<file path="src/rtl/lcd_seq_addr_gen_if.sv">
// lcd_seq_addr_gen_if: address valid/ready handshake between the sequencer and the LCD write engine
interface lcd_seq_addr_gen_if #(
  parameter int ADDR_WIDTH = 17
) ();
  logic [ADDR_WIDTH-1:0] addr;
  logic                  addr_valid;
  logic                  addr_ready;
  modport master (output addr, output addr_valid, input addr_ready);
  modport slave  (input addr, input addr_valid, output addr_ready);
endinterface

</file>
<file path="src/rtl/lcd_seq_addr_gen.sv">
// lcd_seq_addr_gen: walks CMD, PIX and TAIL address phases and hands each address out over valid/ready
module lcd_seq_addr_gen #(
  parameter int ADDR_WIDTH   = 17,
  parameter int CMD_LEN      = 106,
  parameter int PIX_COUNT    = 76800,
  parameter int PIX_MODE     = 0,
  parameter int PIX_BASE     = 106,
  parameter int TAIL_LEN     = 1,
  parameter int AUTO_REFRESH = 0
) (
  input  logic                clk,
  input  logic                rst,
  input  logic                start_i,
  lcd_seq_addr_gen_if.master  bus,
  output logic [1:0]          phase_o,
  output logic                busy_o,
  output logic                init_done_o,
  output logic                frame_done_o
);
  localparam int AW = ADDR_WIDTH;
  localparam logic [AW-1:0] CMD_LAST   = AW'(CMD_LEN - 1);
  localparam logic [AW-1:0] PIX_LAST   = AW'(PIX_COUNT - 1);
  localparam logic [AW-1:0] TAIL_LAST  = AW'(TAIL_LEN > 0 ? TAIL_LEN - 1 : 0);
  localparam logic [AW-1:0] PIX_ADDR0  = AW'(PIX_MODE != 0 ? PIX_BASE : CMD_LEN);
  localparam logic [AW-1:0] TAIL_ADDR0 = AW'(CMD_LEN + 1);
  // low two state bits double as the phase code, so phase/busy come straight off the register
  typedef enum logic [2:0] {IDLE = 3'd0, CMD = 3'd1, PIX = 3'd2, TAIL = 3'd3, DONE = 3'd4} state_t;
  state_t          state_q, state_d;
  logic [AW-1:0]   cnt_q, cnt_d, addr_q, addr_d, cnt_inc;
  logic            valid_q, valid_d, init_q, init_d, fdone_q, fdone_d, xfer, eof;
  assign xfer    = valid_q && bus.addr_ready;
  assign cnt_inc = cnt_q + AW'(1);
  assign eof     = xfer && ((state_q == PIX && cnt_q == PIX_LAST && TAIL_LEN == 0) ||
                            (state_q == TAIL && cnt_q == TAIL_LAST));
  always_comb begin
    state_d = state_q;
    cnt_d   = cnt_q;
    addr_d  = addr_q;
    valid_d = valid_q;
    init_d  = init_q;
    fdone_d = 1'b0;
    unique case (state_q)
      IDLE, DONE: if (start_i) begin
        state_d = CMD;
        cnt_d   = '0;
        addr_d  = '0;
        valid_d = 1'b1;
        init_d  = 1'b0;
      end
      CMD: if (xfer && cnt_q == CMD_LAST) begin
        state_d = PIX;
        cnt_d   = '0;
        addr_d  = PIX_ADDR0;
        init_d  = 1'b1;
      end else if (xfer) begin
        cnt_d  = cnt_inc;
        addr_d = cnt_inc;
      end
      PIX: if (xfer && cnt_q != PIX_LAST) begin
        cnt_d  = cnt_inc;
        addr_d = PIX_MODE != 0 ? PIX_ADDR0 + cnt_inc : PIX_ADDR0;
      end else if (xfer && TAIL_LEN > 0) begin
        state_d = TAIL;
        cnt_d   = '0;
        addr_d  = TAIL_ADDR0;
      end
      TAIL: if (xfer && cnt_q != TAIL_LAST) begin
        cnt_d  = cnt_inc;
        addr_d = TAIL_ADDR0 + cnt_inc;
      end
      default: ;
    endcase
    // refresh re-enters PIX with the first pixel already presented, so there is no bubble
    if (eof) begin
      fdone_d = 1'b1;
      state_d = AUTO_REFRESH != 0 ? PIX : DONE;
      cnt_d   = '0;
      addr_d  = AUTO_REFRESH != 0 ? PIX_ADDR0 : addr_q;
      valid_d = AUTO_REFRESH != 0;
    end
  end
  always_ff @(posedge clk) begin
    if (rst) begin
      state_q <= IDLE;
      cnt_q   <= '0;
      addr_q  <= '0;
      valid_q <= 1'b0;
      init_q  <= 1'b0;
      fdone_q <= 1'b0;
    end else begin
      state_q <= state_d;
      cnt_q   <= cnt_d;
      addr_q  <= addr_d;
      valid_q <= valid_d;
      init_q  <= init_d;
      fdone_q <= fdone_d;
    end
  end
  assign bus.addr       = addr_q;
  assign bus.addr_valid = valid_q;
  assign phase_o        = state_q[1:0];
  assign busy_o         = |state_q[1:0];
  assign init_done_o    = init_q;
  assign frame_done_o   = fdone_q;
endmodule

</file>
<file path="src/flat_wrapper.sv">
// flat-port wrapper written by rule: the top's interface ports become plain ports
module lcd_seq_addr_gen_flat 
#(
  parameter int ADDR_WIDTH   = 17,
  parameter int CMD_LEN      = 106,
  parameter int PIX_COUNT    = 76800,
  parameter int PIX_MODE     = 0,
  parameter int PIX_BASE     = 106,
  parameter int TAIL_LEN     = 1,
  parameter int AUTO_REFRESH = 0
)
  (clk, rst, start_i, phase_o, busy_o, init_done_o, frame_done_o, bus_addr, bus_addr_valid, bus_addr_ready);
  lcd_seq_addr_gen_if #(.ADDR_WIDTH(ADDR_WIDTH)) bus_i ();
  input  logic clk;
  input  logic rst;
  input  logic start_i;
  output logic [1:0] phase_o;
  output logic busy_o;
  output logic init_done_o;
  output logic frame_done_o;
  output wire logic [$bits(bus_i.addr)-1:0] bus_addr;
  output wire logic [$bits(bus_i.addr_valid)-1:0] bus_addr_valid;
  input wire logic [$bits(bus_i.addr_ready)-1:0] bus_addr_ready;
  assign bus_addr = bus_i.addr;
  assign bus_addr_valid = bus_i.addr_valid;
  assign bus_i.addr_ready = bus_addr_ready;
  lcd_seq_addr_gen #(.ADDR_WIDTH(ADDR_WIDTH), .CMD_LEN(CMD_LEN), .PIX_COUNT(PIX_COUNT), .PIX_MODE(PIX_MODE), .PIX_BASE(PIX_BASE), .TAIL_LEN(TAIL_LEN), .AUTO_REFRESH(AUTO_REFRESH)) u_core (.clk(clk), .rst(rst), .start_i(start_i), .bus(bus_i), .phase_o(phase_o), .busy_o(busy_o), .init_done_o(init_done_o), .frame_done_o(frame_done_o));
endmodule
</file>
<file path="config.mk">
export PLATFORM = ihp-sg13g2
export DESIGN_NAME = lcd_seq_addr_gen_flat
export DESIGN_NICKNAME = d
export VERILOG_FILES = /design/src/rtl/lcd_seq_addr_gen_if.sv /design/src/rtl/lcd_seq_addr_gen.sv /design/src/flat_wrapper.sv
export SDC_FILE = /design/constraint.sdc
export NUM_CORES = 1
export LEC_CHECK = 0
export ABC_AREA = 1
export BUFFER_PORTS_ARGS = -buffer_cell sg13g2_buf_2
export CELL_PAD_IN_SITES_DETAIL_PLACEMENT = 1
export CELL_PAD_IN_SITES_GLOBAL_PLACEMENT = 1
export CORE_MARGIN = 35
export CORE_UTILIZATION = 43
export DETAILED_ROUTE_END_ITERATION = 8
export GPL_TIMING_DRIVEN = 0
export PLACE_DENSITY = 0.73
export SLEW_MARGIN = 10
export SYNTH_ARGS = -nofsm -noshare
export SYNTH_HDL_FRONTEND = slang
export SYNTH_SLANG_ARGS = --single-unit
export TNS_END_PERCENT = 1
</file>
<file path="constraint.sdc">
create_clock -name clk -period 4.6 [get_ports clk]
set_input_delay 0.92 -clock clk [delete_from_list [all_inputs] [get_ports clk]]
set_output_delay 0.92 -clock clk [all_outputs]
set_load 0.02 [all_outputs]
</file>
==> flow_summary.toml <==
[setup_path]
r2r_end = "u_core.bus.addr[1]$_SDFFE_PP0P_"
worst-path-buf-inv = 7
cp-startpoint = "bus_addr_ready"
ff2ff_setup_slack_ns = 2.44
path_max_fanout = 8
arrival_ns = 2.48
worst_path_dominant_cell_family = "buffers and inverters"
r2r-start = "u_core.cnt_q[12]$_SDFFE_PP0P_"
critical_path.most_common_cell = "buf_1"
path_cells = "buf_2 -> nand2_1 -> nor3_1 -> nand2b_1 -> nand2_1 -> buf_2 -> buf_1 -> inv_1 -> buf_1 -> buf_1 -> buf_1 -> o21ai_1 -> a21oi_1"
cp-start-kind = "input port"
cp_slowest_cell = "buf_1"
ff2ff_path_depth = 13
crit_required_ns = 4.70
cp-end-kind = "flop"
max_stage_delay_ns = 0.21
criticalPathCategory = "input port to flop"

[sta]
period_needed_ns = 2.38
rsz0062_at_grt = "no"
hold_violations = 0
timing.slew.headroom = 0.874
finalSetupViolations = 0
timing.final.crit_share = 0.517
hold_ws_ns = 0.307
drv_fanout = 0
finalClockSkew_ns = 0.00901
fmax_ghz = 0.421
worst_pin_slew_ns = 0.317
fin_setup_tns_ns = 0
report.final.slew_viol_count = 0

[global_routing]
grt_overflow = 0
first_global_vias = 2373
grt_pass1_wl_um = 14900
grt_max_degree = 9
antenna_found_initial = 0
grt_use_total = 0.0458

[placed_design]
dp_cells = 389
placed_area_sq_um = 4880
gp_congestion = 0.493
port_buffers = 25
place_hpwl_um = 7870

[clock_tree]
htree_levels = 3
cts_setup_buffers = 0
cts_buffers = 9
clk_pin_slew_ns = 0.04
hold_buffers = 0
cts_root_buffer = "buf_4"
clk_latency_ns = 0.23
ctsResizeCount = 0
cts.path.max_buffers = 2
cts_tree = "built"
cts_sinks = 40

[pwr]
irDropWorstVdd_v = 0.00203
p_leak_nw = 250
p_sw_w = 0.000284
combPwrFrac = 0.274
sequentialPowerShare = 0.568
intPower_w = 0.000682
power.share.switching = 0.294
pwr_density_cell_nw_per_um2 = 193
clkPwrFrac = 0.158

[detailed_routing]
final_antenna_net_count = 0
drc = 0
dr.pass1.iters = 3
wirelength_um = 9570
drtIter0Drc = 76
wl_per_cell_um = 24.0
vias = 2199
avgViaCountPerCell = 5.53

[hold_path]
holdPathEnd = "u_core.bus.addr[11]$_SDFFE_PP0P_"
whs_path_depth = 2
min_path_type = "flop to flop"
min_from = "u_core.bus.addr[11]$_SDFFE_PP0P_"

[finish]
drive_above_1_share = 0.138
finalNonFillerCells = 398
nets = 404
fillerInstances = 714
diodes = 0
area_growth_pct = 16.6
seqCellArea_sq_um = 1960
layout_commonest_cell = "nand2_1"
finalInstanceArea_sq_um = 5010
mostFrequentLayoutCells = "nand2_1, inv_1, dfrbpq_1, tiehi, a21oi_1"
multiInputGateArea_sq_um = 2000

[floorplanning]
die_h_um = 170
coreArea_sq_um = 9430
rows = 25
dieArea_sq_um = 28900
taps = 0
start_util = 0.455
die_x_um = 170
pin_count = 27

[run]
cap_violations = 0

[logic_synthesis]
syn_avg_cell_area_sq_um = 13.6
synth.cell_area_sq_um = 4290
postSynthCellCount = 315
synth-seq-cells = 40
yosysWarnings = 1
synth_cell_types = 29
yosys_most_used_dff = "dfrbpq_1"
yosysSeqAreaShare = 0.456

[run_status]
run_status = "finished clean"
==> power by group through the flow <==
stage	logic, W	clock network (W)	registers (W)
floorplan	0.000154	0	0.000564
CTS	0.000269	0.000157	0.000550
detailed placement	0.000268	0	0.000556
global route	0.000297	0.000172	0.000552
finish	0.000265	0.000152	0.000549
global placement	0.000249	0	0.000555
==> through the flow <==
stage | util | setup slack, ns | power (W)
floorplan | - | 2.65 | 0.000718
global placement | 0.509 | 2.31 | 0.000804
detailed placement | 0.517 | 1.98 | 0.000824
CTS | 0.531 | 2.22 | 0.000976
global route | 0.531 | 2.09 | 0.00102
finish | 0.531 | 2.22 | 0.000966
==> synth_stat cells, drive strengths merged (3+ instances only) <==
cell / n / area, sq um
a21oi: 39 / 359
a221oi: 3 / 43.5
a22oi: 7 / 75.9
buf: 11 / 90.7
dfrbpq: 40 / 1960
inv: 43 / 238
nand2: 64 / 490
nand2b: 9 / 87.1
nand3: 18 / 163
nor2: 31 / 243
nor2b: 3 / 27.2
nor3: 10 / 105
nor4: 4 / 43.5
o21ai: 16 / 145
xnor2: 9 / 131
==> final cells by class <==
| cell class | instances | share of cell area |
|---|---|---|
| Tie cell | 40 | 0.0580 |
| Timing Repair Buffer | 35 | 0.0598 |
| Sequential cell | 40 | 0.391 |
| Buffer | 11 | 0.0181 |
| Inverter | 43 | 0.0475 |
| Clock buffer | 9 | 0.0261 |
| Multi-Input combinational cell | 220 | 0.399 |
==> layer usage <==
| layer | part of all wire | global-route usage | up-vias | routed length [um] |
|---|---|---|---|---|
| Metal1 | - | - | 1187 | - |
| Metal2 | 0.48 | 0.101 | 1000 | 4600 |
| Metal3 | 0.51 | 0.0837 | 12 | 4880 |
| Metal4 | 0.0093 | 0 | 0 | 89 |
| Metal5 | 0 | 0 | - | 0 |
==> logic make-up (layout without fill, tap and decap cells) <==
logic type,count (synthesis),after routing,share of synthesized area
flops,40,40,0.456
simple gates,144,144,0.283
compound gates,66,66,0.148
other cells,1,40,0.00169
buf+inv,54,98,0.0765
xor+xnor,10,10,0.0338
==> state kept, by name, summed over array words and instances, names as in the netlist <==
| register | flops |
|---|---|
| u_core.cnt_q | 17 |
| u_core.init_done_o | 1 |
| u_core.bus.addr_valid | 1 |
| u_core.frame_done_o | 1 |
| u_core.bus.addr | 17 |
| u_core.state_q | 3 |
==> worst reg2reg max path, delay by kind of cell, from the launching register on <==
kind | cells | stage delay (ns)
DFF | 1 | 0.22
and+or+nand+nor | 4 | 0.63
buffers and inverters | 7 | 1.04
AOI/OAI and AO/OA | 2 | 0.16
==> worst max path at each step <==
stage / endpoint / slack [ns] / depth (start not counted)
3_5_place_dp: u_core.bus.addr[1]$_SDFFE_PP0P_ / 1.98 / 13
5_1_grt: u_core.bus.addr[0]$_SDFFE_PP0P_ / 2.09 / 13
6_report: u_core.bus.addr[1]$_SDFFE_PP0P_ / 2.22 / 13
3_3_place_gp: u_core.bus.addr[0]$_SDFFE_PP0P_ / 2.31 / 10
2_1_floorplan: u_core.bus.addr[4]$_SDFFE_PP0P_ / 2.65 / 9
4_1_cts: u_core.bus.addr[1]$_SDFFE_PP0P_ / 2.22 / 13
Note: power is estimated with default switching activity, not from simulation.
